<file path="src/rtl/spi_frame_pkg.sv">
// Shared constants and state types for the SPI frame buffer.
// The frame store is addressed as {bank, byte index}.
package spi_frame_pkg;

    localparam int FRAME_BYTES = 16;
    localparam int DATA_W      = 8;
    localparam int IDX_W       = $clog2(FRAME_BYTES);
    localparam int ADDR_W      = IDX_W + 1;
    localparam int SEQ_W       = 8;

    localparam logic [IDX_W-1:0] IDX_LAST = IDX_W'(FRAME_BYTES - 1);
    localparam logic [SEQ_W-1:0] CNT_MAX  = '1;

    typedef enum logic {
        FILL,
        HOLD
    } wr_state_t;

    typedef enum logic {
        IDLE,
        ACTIVE
    } rd_state_t;

    function automatic logic [ADDR_W-1:0] bank_addr(input logic bank,
                                                     input logic [IDX_W-1:0] idx);
        return {bank, idx};
    endfunction

endpackage

</file>
<file path="src/rtl/frame_bank_ram.sv">
// Two-bank byte store: one write port and one registered read port.
// The read register only updates when re is high, so it holds its last byte otherwise.
module frame_bank_ram
    import spi_frame_pkg::*;
(
    input  logic              clk,
    input  logic              rst_n,
    input  logic              we,
    input  logic [ADDR_W-1:0] waddr,
    input  logic [DATA_W-1:0] wdata,
    input  logic              re,
    input  logic [ADDR_W-1:0] raddr,
    output logic [DATA_W-1:0] rdata
);

    logic [DATA_W-1:0] mem_q [2*FRAME_BYTES];
    logic [DATA_W-1:0] rdata_d;
    logic [DATA_W-1:0] rdata_q;

    // Storage is deliberately not reset; only the output register is.
    always_ff @(posedge clk) begin
        if (we) begin
            mem_q[waddr] <= wdata;
        end
    end

    always_comb begin
        rdata_d = rdata_q;
        if (re) begin
            rdata_d = mem_q[raddr];
        end
    end

    always_ff @(posedge clk) begin
        if (!rst_n) begin
            rdata_q <= '0;
        end else begin
            rdata_q <= rdata_d;
        end
    end

    assign rdata = rdata_q;

endmodule

</file>
<file path="src/rtl/spi_frame_buffer.sv">
// Double-buffered frame store feeding the SPI slave: the producer fills the free bank,
// and the reader swaps to the newest complete frame only on rd_start.
//
//  state  | meaning
//  FILL   | writer accepting bytes into the free bank
//  HOLD   | complete frame pending, writer back-pressured until a swap
//  IDLE   | no SPI frame in progress, rd_data holds
//  ACTIVE | SPI frame in progress, rd_data tracks the read index
module spi_frame_buffer
    import spi_frame_pkg::*;
(
    input  logic              clk,
    input  logic              rst_n,
    input  logic [DATA_W-1:0] wr_data,
    input  logic              wr_valid,
    output logic              wr_ready,
    input  logic              rd_start,
    input  logic              rd_next,
    input  logic              rd_stop,
    output logic [DATA_W-1:0] rd_data,
    output logic [SEQ_W-1:0]  rd_seq,
    output logic              rd_stale,
    output logic [SEQ_W-1:0]  drop_cnt
);

    wr_state_t         wr_state_q, wr_state_d;
    rd_state_t         rd_state_q, rd_state_d;
    logic [IDX_W-1:0]  wr_idx_q, wr_idx_d;
    logic [IDX_W-1:0]  rd_idx_q, rd_idx_d;
    logic              pending_q, pending_d;
    logic              bank_sel_q, bank_sel_d;
    logic              committed_q, committed_d;
    logic [SEQ_W-1:0]  wr_seq_q, wr_seq_d;
    logic [SEQ_W-1:0]  rd_seq_q, rd_seq_d;
    logic              rd_stale_q, rd_stale_d;
    logic [SEQ_W-1:0]  drop_cnt_q, drop_cnt_d;

    logic              wr_accept;
    logic              wr_last;
    logic              swap;
    logic              ram_we;
    logic              ram_re;
    logic [ADDR_W-1:0] ram_waddr;
    logic [ADDR_W-1:0] ram_raddr;

    always_comb begin
        wr_accept = (wr_state_q == FILL) && wr_valid;
        wr_last   = wr_accept && (wr_idx_q == IDX_LAST);
        // Only a commit registered before this edge can be swapped in.
        swap      = rd_start && pending_q;
    end

    // Write side
    always_comb begin
        wr_state_d  = wr_state_q;
        wr_idx_d    = wr_idx_q;
        wr_seq_d    = wr_seq_q;
        pending_d   = pending_q;
        committed_d = committed_q;
        wr_ready    = 1'b0;

        case (wr_state_q)
            FILL: begin
                wr_ready = 1'b1;
                if (wr_accept) begin
                    wr_idx_d = wr_idx_q + IDX_W'(1);
                end
                if (wr_last) begin
                    wr_idx_d    = '0;
                    pending_d   = 1'b1;
                    committed_d = 1'b1;
                    wr_seq_d    = wr_seq_q + SEQ_W'(1);
                    wr_state_d  = HOLD;
                end
            end
            HOLD: begin
                if (swap) begin
                    pending_d  = 1'b0;
                    wr_state_d = FILL;
                end
            end
            default: begin
                wr_state_d = FILL;
            end
        endcase
    end

    // Read side
    always_comb begin
        rd_state_d = rd_state_q;
        rd_idx_d   = rd_idx_q;
        bank_sel_d = bank_sel_q;
        rd_seq_d   = rd_seq_q;
        rd_stale_d = rd_stale_q;
        drop_cnt_d = drop_cnt_q;

        if (rd_start) begin
            rd_idx_d   = '0;
            rd_state_d = ACTIVE;
            if (swap) begin
                bank_sel_d = ~bank_sel_q;
                rd_seq_d   = wr_seq_q;
                rd_stale_d = 1'b0;
            end else begin
                rd_stale_d = 1'b1;
                if (!committed_q && (drop_cnt_q != CNT_MAX)) begin
                    drop_cnt_d = drop_cnt_q + SEQ_W'(1);
                end
            end
        end else if (rd_stop) begin
            rd_state_d = IDLE;
        end else if (rd_next && (rd_state_q == ACTIVE)) begin
            rd_idx_d = rd_idx_q + IDX_W'(1);
        end
    end

    always_ff @(posedge clk) begin
        if (!rst_n) begin
            wr_state_q  <= FILL;
            rd_state_q  <= IDLE;
            wr_idx_q    <= '0;
            rd_idx_q    <= '0;
            pending_q   <= 1'b0;
            bank_sel_q  <= 1'b0;
            committed_q <= 1'b0;
            wr_seq_q    <= '0;
            rd_seq_q    <= '0;
            rd_stale_q  <= 1'b1;
            drop_cnt_q  <= '0;
        end else begin
            wr_state_q  <= wr_state_d;
            rd_state_q  <= rd_state_d;
            wr_idx_q    <= wr_idx_d;
            rd_idx_q    <= rd_idx_d;
            pending_q   <= pending_d;
            bank_sel_q  <= bank_sel_d;
            committed_q <= committed_d;
            wr_seq_q    <= wr_seq_d;
            rd_seq_q    <= rd_seq_d;
            rd_stale_q  <= rd_stale_d;
            drop_cnt_q  <= drop_cnt_d;
        end
    end

    // Writer always targets the bank the reader is not using.
    always_comb begin
        ram_we    = wr_accept && rst_n;
        ram_waddr = bank_addr(~bank_sel_q, wr_idx_q);
        ram_re    = (rd_state_q == ACTIVE);
        ram_raddr = bank_addr(bank_sel_q, rd_idx_q);
    end

    frame_bank_ram u_ram (
        .clk   (clk),
        .rst_n (rst_n),
        .we    (ram_we),
        .waddr (ram_waddr),
        .wdata (wr_data),
        .re    (ram_re),
        .raddr (ram_raddr),
        .rdata (rd_data)
    );

    assign rd_seq   = rd_seq_q;
    assign rd_stale = rd_stale_q;
    assign drop_cnt = drop_cnt_q;

endmodule

</file>
<file path="config.mk">
export PLATFORM = asap7
export DESIGN_NAME = spi_frame_buffer
export DESIGN_NICKNAME = d
export VERILOG_FILES = /design/src/rtl/spi_frame_pkg.sv /design/src/rtl/frame_bank_ram.sv /design/src/rtl/spi_frame_buffer.sv
export SDC_FILE = /design/constraint.sdc
export NUM_CORES = 1
export LEC_CHECK = 0
export ABC_AREA = 1
export BUFFER_PORTS_ARGS = -buffer_cell BUFx3_ASAP7_75t_R
export CAP_MARGIN = 30
export CORE_UTILIZATION = 40
export CORNER = TC
export DETAILED_ROUTE_END_ITERATION = 8
export HOLD_SLACK_MARGIN = 10.0
export PLACE_DENSITY_LB_ADDON = 0.25
export SLEW_MARGIN = 20
export SYNTH_ARGS = -nofsm -noshare
export SYNTH_HDL_FRONTEND = slang
export SYNTH_HIERARCHICAL = 1
export SYNTH_MINIMUM_KEEP_SIZE = 0
export SYNTH_SLANG_ARGS = --single-unit
</file>
<file path="constraint.sdc">
# times in ps, capacitances in fF
create_clock -name clk -period 620 [get_ports clk]
set_clock_uncertainty 10 [all_clocks]
set_input_delay 0 -clock clk [delete_from_list [all_inputs] [get_ports clk]]
set_output_delay 0 -clock clk [all_outputs]
set_load 5 [all_outputs]
</file>
<file path="asap7_excerpts/config.mk">
# From asap7/config.mk (excerpt)
# A value set with ?= is a default, which the design's own settings replace.
export DONT_USE_CELLS          = *x1p*_ASAP7* *xp*_ASAP7*
export DONT_USE_CELLS          += SDF* ICG*
export MIN_ROUTING_LAYER       ?= M2
export MIN_CLK_ROUTING_LAYER   ?= M4
export MAX_ROUTING_LAYER       ?= M7
</file>
<file path="asap7_excerpts/tech.lef">
# From asap7/lef/asap7_tech_1x_201209.lef (excerpt)
LAYER M2
  TYPE ROUTING ;
  DIRECTION HORIZONTAL ;
  WIDTH 0.018 ;
  PITCH 0.045 0.036 ;
END M2
LAYER M3
  TYPE ROUTING ;
  DIRECTION VERTICAL ;
  PITCH 0.036 ;
  WIDTH 0.018 ;
END M3
LAYER M4
  TYPE ROUTING ;
  DIRECTION HORIZONTAL ;
  PITCH 0.048 ;
  WIDTH 0.024 ;
END M4
LAYER M5
  TYPE ROUTING ;
  DIRECTION VERTICAL ;
  PITCH 0.048 ;
  WIDTH 0.024 ;
END M5
LAYER M6
  TYPE ROUTING ;
  DIRECTION HORIZONTAL ;
  PITCH 0.064 ;
  WIDTH 0.032 ;
END M6
LAYER M7
  TYPE ROUTING ;
  DIRECTION VERTICAL ;
  PITCH 0.064 ;
  WIDTH 0.032 ;
  TYPE ROUTING ;
  DIRECTION VERTICAL ;
END M7
# From asap7/lef/asap7sc7p5t_28_R_1x_220121a.lef (excerpt)
SITE asap7sc7p5t
  CLASS CORE ;
  SIZE 0.054 BY 0.270 ;
END asap7sc7p5t
</file>
<file path="asap7_excerpts/setRC.tcl">
# From asap7/setRC.tcl (excerpt)
# Resistance in kohm and capacitance in fF, per um of wire. Final timing uses extracted values instead.
set_layer_rc -layer M2 -resistance 4.62311E-02 -capacitance 1.84542E-01
set_layer_rc -layer M3 -resistance 3.63251E-02 -capacitance 1.53955E-01
set_layer_rc -layer M4 -resistance 2.03083E-02 -capacitance 1.89434E-01
set_layer_rc -layer M5 -resistance 1.93005E-02 -capacitance 1.71593E-01
set_layer_rc -layer M6 -resistance 1.18619E-02 -capacitance 1.76146E-01
set_layer_rc -layer M7 -resistance 1.25311E-02 -capacitance 1.47030E-01
set_wire_rc -signal -resistance 3.23151E-02 -capacitance 1.73323E-01
set_wire_rc -clock -resistance 5.13971E-02 -capacitance 1.44549E-01
</file>
<file path="asap7_excerpts/cells.lib">
/* An excerpt, not the whole library; the values are those that the flow read. It holds, for a
   selection of cell families, the type with the most total area after synthesis. Some cells of the
   worst setup path after layout are included. Some of that path's arcs have their delay table, in
   full. Units and nominal conditions, the same in each file, are given once. Everything else is
   left out. */
/* asap7/lib/NLDM/asap7sc7p5t_AO_RVT_TT_nldm_211120.lib.gz */
library (asap7sc7p5t_AO_RVT_TT_nldm_211120) {
  delay_model : table_lookup;
  capacitive_load_unit (1,ff);
  leakage_power_unit : "1pW";
  time_unit : "1ps";
  voltage_unit : "1V";
  nom_temperature : 25;
  nom_voltage : 0.7;
  operating_conditions (PVT_0P7V_25C) {
    process : 1;
    temperature : 25;
    voltage : 0.7;
  }
  lu_table_template (delay_template_7x7_x1) {
    variable_1 : input_net_transition;
    variable_2 : total_output_net_capacitance;
  }
  cell (AOI211x1_ASAP7_75t_R) {
    area : 0.17496;
    leakage_power () {
      value : 89.8689;
    }
    pin (Y) {
      direction : output;
      function : "(!A1 * !B * !C) + (!A2 * !B * !C)";
      timing () {
        related_pin : "A2";
        timing_sense : negative_unate;
        timing_type : combinational;
        cell_fall (delay_template_7x7_x1) {
          index_1 ("5, 10, 20, 40, 80, 160, 320");
          index_2 ("0.72, 1.44, 2.88, 5.76, 11.52, 23.04, 46.08");
          values ( \
            "14.7871, 19.052, 27.4202, 43.9233, 76.7217, 142.139, 272.87", \
            "16.3811, 20.6297, 28.9657, 45.4955, 78.2914, 143.686, 274.422", \
            "19.4833, 23.7347, 32.1728, 48.5665, 81.4881, 146.805, 277.43", \
            "25.1845, 30.3451, 38.8025, 55.4117, 88.0605, 153.301, 283.954", \
            "33.5238, 40.0553, 50.7297, 68.9828, 101.605, 167.002, 297.316", \
            "44.9018, 53.3038, 67.5966, 91.6459, 128.98, 193.675, 324.518", \
            "61.1453, 72.1256, 91.0619, 122.07, 171.999, 248.48, 379.254" \
          );
        }
      }
    }
    pin (A1) {
      direction : input;
      capacitance : 0.821352;
      rise_capacitance : 0.813361;
      fall_capacitance : 0.821352;
    }
    pin (A2) {
      direction : input;
      capacitance : 0.905058;
      rise_capacitance : 0.889274;
      fall_capacitance : 0.905058;
    }
    pin (B) {
      direction : input;
      capacitance : 0.880672;
      rise_capacitance : 0.866963;
      fall_capacitance : 0.880672;
    }
    pin (C) {
      direction : input;
      capacitance : 0.96419;
      rise_capacitance : 0.96419;
      fall_capacitance : 0.96351;
    }
  }
}
/* asap7/lib/NLDM/asap7sc7p5t_INVBUF_RVT_TT_nldm_220122.lib.gz */
library (asap7sc7p5t_INVBUF_RVT_TT_nldm_211120) {
  lu_table_template (delay_template_7x7_x1) {
    variable_1 : input_net_transition;
    variable_2 : total_output_net_capacitance;
  }
  cell (BUFx6f_ASAP7_75t_R) {
    area : 0.1458;
    pin (Y) {
      direction : output;
      function : "A";
      timing () {
        related_pin : "A";
        timing_sense : positive_unate;
        timing_type : combinational;
        cell_rise (delay_template_7x7_x1) {
          index_1 ("5, 10, 20, 40, 80, 160, 320");
          index_2 ("2.88, 5.76, 11.52, 23.04, 46.08, 92.16, 184.32");
          values ( \
            "14.6889, 17.1104, 21.3629, 29.3102, 44.8283, 75.684, 137.297", \
            "16.4199, 18.8364, 23.095, 31.0416, 46.5694, 77.4367, 139.047", \
            "19.7255, 22.1322, 26.3731, 34.3126, 49.7557, 80.5637, 142.182", \
            "24.7103, 27.1907, 31.4782, 39.4574, 54.9336, 85.8037, 147.427", \
            "31.5073, 34.1041, 38.4662, 46.4557, 61.9693, 92.7839, 154.335", \
            "40.4254, 43.3018, 47.886, 55.9021, 71.342, 102.21, 164.215", \
            "51.7087, 55.0676, 60.1395, 68.4044, 83.7605, 114.497, 176.085" \
          );
        }
      }
    }
    pin (A) {
      direction : input;
      capacitance : 1.20287;
      rise_capacitance : 1.20169;
      fall_capacitance : 1.20287;
    }
  }
}
/* asap7/lib/NLDM/asap7sc7p5t_OA_RVT_TT_nldm_211120.lib.gz */
library (asap7sc7p5t_OA_RVT_TT_nldm_211120) {
  cell (OA21x2_ASAP7_75t_R) {
    area : 0.10206;
    leakage_power () {
      value : 177.822;
    }
    pin (Y) {
      direction : output;
      function : "(A1 * B) + (A2 * B)";
    }
    pin (A1) {
      direction : input;
      capacitance : 0.554684;
      rise_capacitance : 0.547145;
      fall_capacitance : 0.554684;
    }
    pin (A2) {
      direction : input;
      capacitance : 0.584891;
      rise_capacitance : 0.583924;
      fall_capacitance : 0.584891;
    }
    pin (B) {
      direction : input;
      capacitance : 0.572654;
      rise_capacitance : 0.572654;
      fall_capacitance : 0.565111;
    }
  }
}
/* asap7/lib/NLDM/asap7sc7p5t_SEQ_RVT_TT_nldm_220123.lib */
library (asap7sc7p5t_SEQ_RVT_TT_nldm_220123) {
  lu_table_template (delay_template_7x7) {
    variable_1 : input_net_transition;
    variable_2 : total_output_net_capacitance;
  }
  cell (DFFHQNx1_ASAP7_75t_R) {
    area : 0.2916;
    leakage_power () {
      value : 229.737;
    }
    pin (QN) {
      direction : output;
      function : "IQN";
      timing () {
        related_pin : "CLK";
        timing_sense : non_unate;
        timing_type : rising_edge;
        cell_fall (delay_template_7x7) {
          index_1 ("5, 10, 20, 40, 80, 160, 320");
          index_2 ("0.72, 1.44, 2.88, 5.76, 11.52, 23.04, 46.08");
          values ( \
            "45.3965, 50.6291, 58.9449, 71.3712, 92.0028, 130.155, 205.035", \
            "47.1353, 52.3665, 60.6831, 73.1098, 93.7363, 131.906, 206.78", \
            "50.4067, 55.6394, 63.9543, 76.3841, 97.0178, 135.181, 210.049", \
            "56.0443, 61.2689, 69.5821, 82.014, 102.663, 140.816, 215.688", \
            "63.7522, 69.0054, 77.3232, 89.7627, 110.403, 148.556, 223.446", \
            "74.2208, 79.4393, 87.7537, 100.194, 120.85, 159.017, 233.905", \
            "88.24, 93.4425, 101.744, 114.199, 134.848, 173.039, 247.907" \
          );
        }
      }
    }
    pin (CLK) {
      direction : input;
      capacitance : 0.474736;
      rise_capacitance : 0.474467;
      fall_capacitance : 0.474736;
    }
    pin (D) {
      direction : input;
      capacitance : 0.558822;
      rise_capacitance : 0.558822;
      fall_capacitance : 0.555706;
    }
    ff (IQN,IQNN) {
      clocked_on : "CLK";
      next_state : "!D";
    }
  }
}
/* asap7/lib/NLDM/asap7sc7p5t_SIMPLE_RVT_TT_nldm_211120.lib.gz */
library (asap7sc7p5t_SIMPLE_RVT_TT_nldm_211120) {
  cell (NAND2x1_ASAP7_75t_R) {
    area : 0.08748;
    leakage_power () {
      value : 91.2355;
    }
    pin (Y) {
      direction : output;
      function : "(!A) + (!B)";
    }
    pin (A) {
      direction : input;
      capacitance : 0.990183;
      rise_capacitance : 0.990183;
      fall_capacitance : 0.953971;
    }
    pin (B) {
      direction : input;
      capacitance : 0.990331;
      rise_capacitance : 0.988843;
      fall_capacitance : 0.990331;
    }
  }
  cell (NOR2x1_ASAP7_75t_R) {
    area : 0.08748;
    leakage_power () {
      value : 82.0628;
    }
    pin (Y) {
      direction : output;
      function : "(!A * !B)";
    }
    pin (A) {
      direction : input;
      capacitance : 1.00136;
      rise_capacitance : 0.963743;
      fall_capacitance : 1.00136;
    }
    pin (B) {
      direction : input;
      capacitance : 1.01718;
      rise_capacitance : 1.01718;
      fall_capacitance : 1.01471;
    }
  }
}
</file>
== Word level (Yosys, flattened, before mapping) ==
Memory sizes are Yosys's and may differ from the RTL's. A register that Yosys moved wholly into a read port is not among the register bits.
Index checks and enable logic that the tools add are counted.
Word-level totals
  register bits: 38
  latch bits: 0
  RAM bits: 256
  bits in read-only memories: 0
  bits of input ports: 14
  output and inout bits: 26
  word-level logic and storage cells: 55
  memories: 1
Memories
  u_ram.mem_q: words 32, bits a word 8, read ports 1, clocked after Yosys merged registers in 1, write ports 1, line frame_bank_ram.sv:16  | logic [DATA_W-1:0] mem_q [2*FRAME_BYTES];
Cells by class
  $add $sub $neg: 4
  $mul: 0
  div/mod/pow operators: 0
  $lt $le $gt $ge: 0
  eq/ne operators: 4
  shift operators: 0
  mux-type cells: 13
  bitwise operators: 5
  reductions and logical operators: 17
Operators with widths (number)
  $add A8 B1 Y8 const B: 2
  $reduce_and A2 Y1: 5
  $mux W1: 9
  $add A4 B1 Y4 const B: 2
  $mux W4: 2
  $ne A8 B8 Y1 const B: 1
  $logic_and A1 B1 Y1: 6
  $not A1 Y1: 5
  $eq A4 B4 Y1 const B: 1
  $pmux W1 S2: 2
  $reduce_bool A2 Y1: 2
  $reduce_and A3 Y1: 1
  $logic_not A1 Y1: 2
  $ne A2 B1 Y1 const B: 1
  $ne A2 B2 Y1 const B: 1
  $reduce_or A2 Y1: 1

== Longest topological paths before layout ==
  depth in word-level cells: 5
  gate-level depth with buffers: 12
  depth with buffers taken out: 9

== Modules after synthesis ==
Netlist, hierarchy kept.
By module, submodules not included
  frame_bank_ram: instances 1, cells an instance 1482, area an instance 195.766 um^2, sequential area each 76.982 um^2
  spi_frame_buffer: instances 1, cells an instance 228, area an instance 28.650 um^2, sequential area each 11.081 um^2

== Least setup slack after synthesis ==
Ideal clock, no wire load.
  kind: reg-to-reg
  start: register wr_state_q
  end: memory u_ram.mem_q[0][0]
  setup time: 18.0 ps
  data arrival time: 292.1 ps
  required time: 592.0 ps
  slack: 299.9 ps
  cell stages (with the launch flop): 8
  buffers on the path: 2
  clock period less this slack: 320.1 ps
  cell sequence: DFFHQNx1 NAND2x2 NOR2x1 AND3x1 BUFx4f NAND2x1 BUFx3 OA21x2
On the way
  word-level cells in the longest chain between the ends: 5
RTL lines
  from (decl): line spi_frame_buffer.sv:26  | wr_state_t wr_state_q, wr_state_d;
  from (signal assigned): line spi_frame_buffer.sv:131  | wr_state_q <= wr_state_d;
  $not A1 Y1 (no source line)
  $logic_and A1 B1 Y1: line spi_frame_buffer.sv:47  | wr_accept = (wr_state_q == FILL) && wr_valid;
  $logic_and A1 B1 Y1: line spi_frame_buffer.sv:147  | ram_we = wr_accept && rst_n;
  via ram_we: line spi_frame_buffer.sv:41  | logic ram_we;
  $mux W1: line frame_bank_ram.sv:22  | if (we) begin
  $mux W1 (implied by the code): line frame_bank_ram.sv:23  | mem_q[waddr] <= wdata;
  to (decl): line frame_bank_ram.sv:16
The timed path passes the listed nets, and every way through them passes these cells.

== Use of the excerpt's cells after synthesis ==
Instances and area
  DFFHQNx1: number 302, total area 88.063 um^2
  NOR2x1: number 276, total area 24.144 um^2
  NAND2x1: number 262, total area 22.920 um^2
  OA21x2: number 205, total area 20.922 um^2
  AOI211x1: number 54, total area 9.448 um^2
  BUFx6f: number 14, total area 2.041 um^2
  types not in the excerpt (29): number 597, total area 56.877 um^2
  total: number 1710, total area 224.415 um^2

== Cell delays on the worst setup path of the routed design ==
Extracted parasitics: loads include the wires, and delays are computed at the effective capacitance, not at the whole load.
Launch
  kind: reg-to-reg
  clock arrival at the launching flip-flop: 88.6 ps
Arc by arc
  DFFHQNx1: timing arc CLK->QN, edge in and out rise->fall, input wire delay 0.0 ps, input slew 16.3 ps, output load 4.94 fF, arc delay 71.3 ps, output arrival 159.9 ps
  INVx4: timing arc A->Y, edge in and out fall->rise, input wire delay 0.6 ps, input slew 50.7 ps, output load 18.02 fF, arc delay 37.0 ps, output arrival 197.5 ps
  BUFx6f: timing arc A->Y, edge in and out rise->rise, input wire delay 2.6 ps, input slew 53.3 ps, output load 102.74 fF, arc delay 51.1 ps, output arrival 251.1 ps
  AOI211x1: timing arc A2->Y, edge in and out rise->fall, input wire delay 78.7 ps, input slew 282.5 ps, output load 1.15 fF, arc delay 63.4 ps, output arrival 393.3 ps
  NOR2x1: timing arc A->Y, edge in and out fall->rise, input wire delay 0.1 ps, input slew 68.1 ps, output load 1.71 fF, arc delay 25.8 ps, output arrival 419.1 ps
  OAI21x1: timing arc A1->Y, edge in and out rise->fall, input wire delay 0.3 ps, input slew 28.2 ps, output load 1.15 fF, arc delay 13.1 ps, output arrival 432.6 ps
  AOI21x1: timing arc A2->Y, edge in and out fall->rise, input wire delay 0.2 ps, input slew 32.1 ps, output load 2.20 fF, arc delay 22.8 ps, output arrival 455.5 ps
  NOR2x1: timing arc B->Y, edge in and out rise->fall, input wire delay 0.4 ps, input slew 45.7 ps, output load 1.14 fF, arc delay 18.6 ps, output arrival 474.5 ps
  AOI21x1: timing arc A2->Y, edge in and out fall->rise, input wire delay 0.1 ps, input slew 19.0 ps, output load 0.63 fF, arc delay 13.4 ps, output arrival 488.0 ps
At the end point
  data arrival time: 488.1 ps
  required time: 683.6 ps
  slack: 195.5 ps

==> report_table.html <==
<table>
<tr><th>Metric</th><th>Value</th></tr>
<tr><th colspan="2">Finish</th></tr>
<tr><td>Final core area utilization</td><td>0.420</td></tr>
<tr><td>Count of nets after finishing</td><td>1726</td></tr>
<tr><td>Synth-to-layout area growth</td><td>4.01%</td></tr>
<tr><td>Share of layout cells above drive strength 1</td><td>0.235</td></tr>
<tr><td>Number of antenna diodes</td><td>0</td></tr>
<tr><td>Most common library cell in the layout ignoring fill and taps</td><td>DFFHQNx1_ASAP7_75t_R</td></tr>
<tr><td>Top library cells by usage in the layout, fill and taps aside</td><td>DFFHQNx1_ASAP7_75t_R, NOR2x1_ASAP7_75t_R, NAND2x1_ASAP7_75t_R</td></tr>
<tr><th colspan="2">Detailed routing</th></tr>
<tr><td>Number of detailed-route iterations in the first pass</td><td>4</td></tr>
<tr><td>Detail Route Antenna Nets</td><td>0</td></tr>
<tr><td>Via density per instance</td><td>7.45</td></tr>
<tr><td>DRC viols</td><td>0</td></tr>
<tr><td>DR vias</td><td>14132</td></tr>
<tr><td>Routed wirelength normalized by instance count</td><td>2.51 µm</td></tr>
<tr><td>DRC marker count from the first detailed-route iteration</td><td>224</td></tr>
<tr><td>WL final</td><td>4.76 mm</td></tr>
<tr><th colspan="2">Placement</th></tr>
<tr><td>Placer congestion estimate</td><td>0.557</td></tr>
<tr><td>Pre-CTS setup slack</td><td>194 ps</td></tr>
<tr><td>I/O Buffers</td><td>39</td></tr>
<tr><td>Detailed-placement wirelength estimate</td><td>2.87 mm</td></tr>
<tr><th colspan="2">Power and ir drop</th></tr>
<tr><td>Maximum ir drop on the vdd rail</td><td>2.46 mV</td></tr>
<tr><td>Leakage power of the design</td><td>226 nW</td></tr>
<tr><td>Power Density</td><td>5100 nW/µm²</td></tr>
<tr><td>Total Power</td><td>1.19 mW</td></tr>
<tr><th colspan="2">Yosys</th></tr>
<tr><td>Post-synth top flop</td><td>DFFHQNx1_ASAP7_75t_R</td></tr>
<tr><td>Share of flip-flops with an asynchronous set or reset</td><td>0</td></tr>
<tr><td>Post-synthesis instance total</td><td>1710</td></tr>
<tr><td>Synthesized net count</td><td>1724</td></tr>
<tr><td>Post-synth design cell area</td><td>224 µm²</td></tr>
<tr><td>Synthesis Warnings</td><td>33</td></tr>
<tr><td>Count of different cell masters after synthesis</td><td>35</td></tr>
<tr><td>Proportion of synthesized chip area in sequential cells</td><td>0.392</td></tr>
<tr><td>Synth Area per Inst</td><td>0.131 µm²</td></tr>
<tr><td>Number of synthesized register bits</td><td>302</td></tr>
<tr><th colspan="2">Clocking</th></tr>
<tr><td>Post-CTS setup buffer count</td><td>0</td></tr>
<tr><td>Clock network latency to the later pin of the worst-skew pair</td><td>89 ps</td></tr>
<tr><td>Deepest level of the CTS H-tree</td><td>1</td></tr>
<tr><td>Sink count of the clock tree</td><td>302</td></tr>
<tr><td>Clock tree from TritonCTS</td><td>built</td></tr>
<tr><td>Clock Tree Buf Depth</td><td>3</td></tr>
<tr><td>Clock slew seen by the registers of the worst setup and hold paths</td><td>17 ps</td></tr>
<tr><td>Number of buffers created by CTS</td><td>18</td></tr>
<tr><td>Clock tree root buffer cell</td><td>BUFx8_ASAP7_75t_R</td></tr>
<tr><th colspan="2">Min path</th></tr>
<tr><td>Worst hold endpoint</td><td>u_ram/mem_q[14][5]</td></tr>
<tr><td>Hold Path Stages</td><td>4</td></tr>
<tr><td>Start point of the worst min-delay path</td><td>wr_data[5]</td></tr>
<tr><td>Worst min-delay path class</td><td>input pin to register</td></tr>
<tr><th colspan="2">Flow run</th></tr>
<tr><td>Count of max-cap constraint violations</td><td>0</td></tr>
<tr><th colspan="2">Floorplanning</th></tr>
<tr><td>Die Height</td><td>25.7 µm</td></tr>
<tr><td>Ports</td><td>40</td></tr>
<tr><td>Die outline area</td><td>660 µm²</td></tr>
<tr><td>Area of the placeable core</td><td>556 µm²</td></tr>
<tr><td>Initial standard-cell utilization of the core</td><td>0.404</td></tr>
<tr><td>Total number of placement rows</td><td>87</td></tr>
<tr><td>Die X</td><td>25.7 µm</td></tr>
<tr><th colspan="2">Global routing</th></tr>
<tr><td>Number of global-route vias before repair</td><td>12609</td></tr>
<tr><td>GR M2 Demand/Resource</td><td>0.216</td></tr>
<tr><td>Global-route wire length before repair</td><td>7.20 mm</td></tr>
<tr><td>Global route hottest layer</td><td>M2</td></tr>
<tr><td>Total track usage</td><td>0.0857</td></tr>
<tr><td>M4 track demand over resource</td><td>0.0112</td></tr>
<tr><td>Sum of overflow across all layers after global routing</td><td>0</td></tr>
<tr><td>Largest net degree at the start of global routing</td><td>90</td></tr>
<tr><td>M3 usage in global routing</td><td>0.176</td></tr>
<tr><th colspan="2">Setup path</th></tr>
<tr><td>Worst R2R End</td><td>u_ram/rdata[5]</td></tr>
<tr><td>Crit path required time</td><td>684 ps</td></tr>
<tr><td>Path type of the worst setup path</td><td>register to register</td></tr>
<tr><td>Largest fanout of any net on the critical path</td><td>89</td></tr>
<tr><td>Setup slack on the worst flop-to-flop path</td><td>196 ps</td></tr>
<tr><td>R2r startpoint</td><td>rd_idx_q[0]</td></tr>
<tr><td>Critical path capture point type</td><td>register</td></tr>
<tr><td>Cell count of the worst reg-to-reg path</td><td>8</td></tr>
<tr><td>Nature of the critical path startpoint</td><td>register</td></tr>
<tr><td>Data arrival, critical path</td><td>488 ps</td></tr>
<tr><th colspan="2">STA</th></tr>
<tr><td>Hold violation total from the final report</td><td>0</td></tr>
<tr><td>Final critical path time including I/O delays and setup</td><td>424 ps</td></tr>
<tr><td>Setup TNS</td><td>0 ps</td></tr>
<tr><td>RSZ-0062 raised after global routing</td><td>false</td></tr>
<tr><td>Worst slew pin tran</td><td>282 ps</td></tr>
<tr><td>Normalized max-slew margin</td><td>0.117</td></tr>
<tr><td>Final worst path period share</td><td>0.685</td></tr>
<tr><td>Slack of the critical path</td><td>196 ps</td></tr>
<tr><td>Setup violations, final</td><td>0</td></tr>
<tr><td>Min Hold Slack</td><td>10.8 ps</td></tr>
<tr><td>Max-slew violation count</td><td>0</td></tr>
<tr><td>Max Fclk</td><td>2.36 GHz</td></tr>
<tr><th colspan="2">Run status</th></tr>
<tr><td>Status</td><td>finished clean</td></tr>
</table>
## worst max path at each step
stage	from	end	slack, ps	cells past startpoint
after floorplan	wr_state_q	u_ram/mem_q[0][0]	300	7
after global placement	rst_n	u_ram/mem_q[13][4]	196	7
after detailed placement	rst_n	u_ram/mem_q[13][3]	194	7
after CTS	rd_idx_q[1]	u_ram/rdata[4]	212	9
after global routing	rd_idx_q[0]	u_ram/rdata[4]	198	8
final	rd_idx_q[0]	u_ram/rdata[5]	196	8
## through the flow
step           instances  cell area, µm²
2_1_floorplan       1710             224
3_3_place_gp        1813             222
3_5_place_dp        1813             222
4_1_cts             1898             233
5_1_grt             1898             233
6_report            1898             233
## worst max-delay path, stage by stage (launching register included)
cell and delay [ps]:
DFFHQNx1_ASAP7_75t_R 71, INVx4_ASAP7_75t_R 37, BUFx6f_ASAP7_75t_R 51, AOI211x1_ASAP7_75t_R 63
NOR2x1_ASAP7_75t_R 26, OAI21x1_ASAP7_75t_R 13, AOI21x1_ASAP7_75t_R 23, NOR2x1_ASAP7_75t_R 19
AOI21x1_ASAP7_75t_R 13
## cells by family after synthesis
group                     after synthesis  synth area share
AOI/OAI and AO/OA                     555             0.280
DFF                                   302             0.392
and+or+nand+nor                       602             0.246
buffers and inverters                 249            0.0802
xor gates and xnor gates                2           0.00143
## routing by layer
metal / share of wire / routed length (µm)
M2: 0.44 / 2100
M3: 0.49 / 2330
M4: 0.054 / 259
M5: 0.015 / 73
M6: 0 / 0
M7: 0 / 0
## Yosys cell counts (4+ instances only)
cell	n	share of area
INVx1_ASAP7_75t_R	118	0.023
AND3x2_ASAP7_75t_R	6	0.0027
AOI21x1_ASAP7_75t_R	45	0.023
NAND2x1_ASAP7_75t_R	262	0.10
NOR2x1_ASAP7_75t_R	276	0.11
NAND2x2_ASAP7_75t_R	14	0.0091
NOR2x2_ASAP7_75t_R	8	0.0052
BUFx5_ASAP7_75t_R	6	0.0031
BUFx6f_ASAP7_75t_R	14	0.0091
BUFx2_ASAP7_75t_R	35	0.011
NOR3x1_ASAP7_75t_R	6	0.0043
AND2x2_ASAP7_75t_R	8	0.0031
INVx2_ASAP7_75t_R	10	0.0026
OA21x2_ASAP7_75t_R	205	0.093
OA211x2_ASAP7_75t_R	10	0.0052
BUFx12f_ASAP7_75t_R	5	0.0058
BUFx4f_ASAP7_75t_R	6	0.0031
AND3x1_ASAP7_75t_R	12	0.0047
AOI211x1_ASAP7_75t_R	54	0.042
AO21x1_ASAP7_75t_R	69	0.027
OR3x1_ASAP7_75t_R	4	0.0016
BUFx3_ASAP7_75t_R	50	0.019
DFFHQNx1_ASAP7_75t_R	302	0.39
OAI21x1_ASAP7_75t_R	171	0.089
## power by group
group | internal (mW) | switching, mW
clock network | 0.240 | 0.211
logic | 0.0505 | 0.0594
registers | 0.613 | 0.0164
total | 0.904 | 0.287
## timing repair
action	CTS	global route
gates resized for setup	0	0
hold buffers	53	0
hold endpoints to repair	248	0
## final cells by class
type	instances	area, µm²
fillers	2691	322
multi-input cells	1159	118
flip-flops and latches	302	88.1
repair buffers	101	8.30
clock buffers	28	7.07
inverters	130	6.02
well taps	174	5.07
clock inverters	4	0.539
## sequential cells by signal (all words and copies together) (netlist names), 4 cells and up
register	flops
u_ram/mem_q	256
drop_cnt	8
rd_seq	8
u_ram/rdata	8
wr_seq_q	8
rd_idx_q	4
wr_idx_q	4
(Power assumes the default switching activity.)
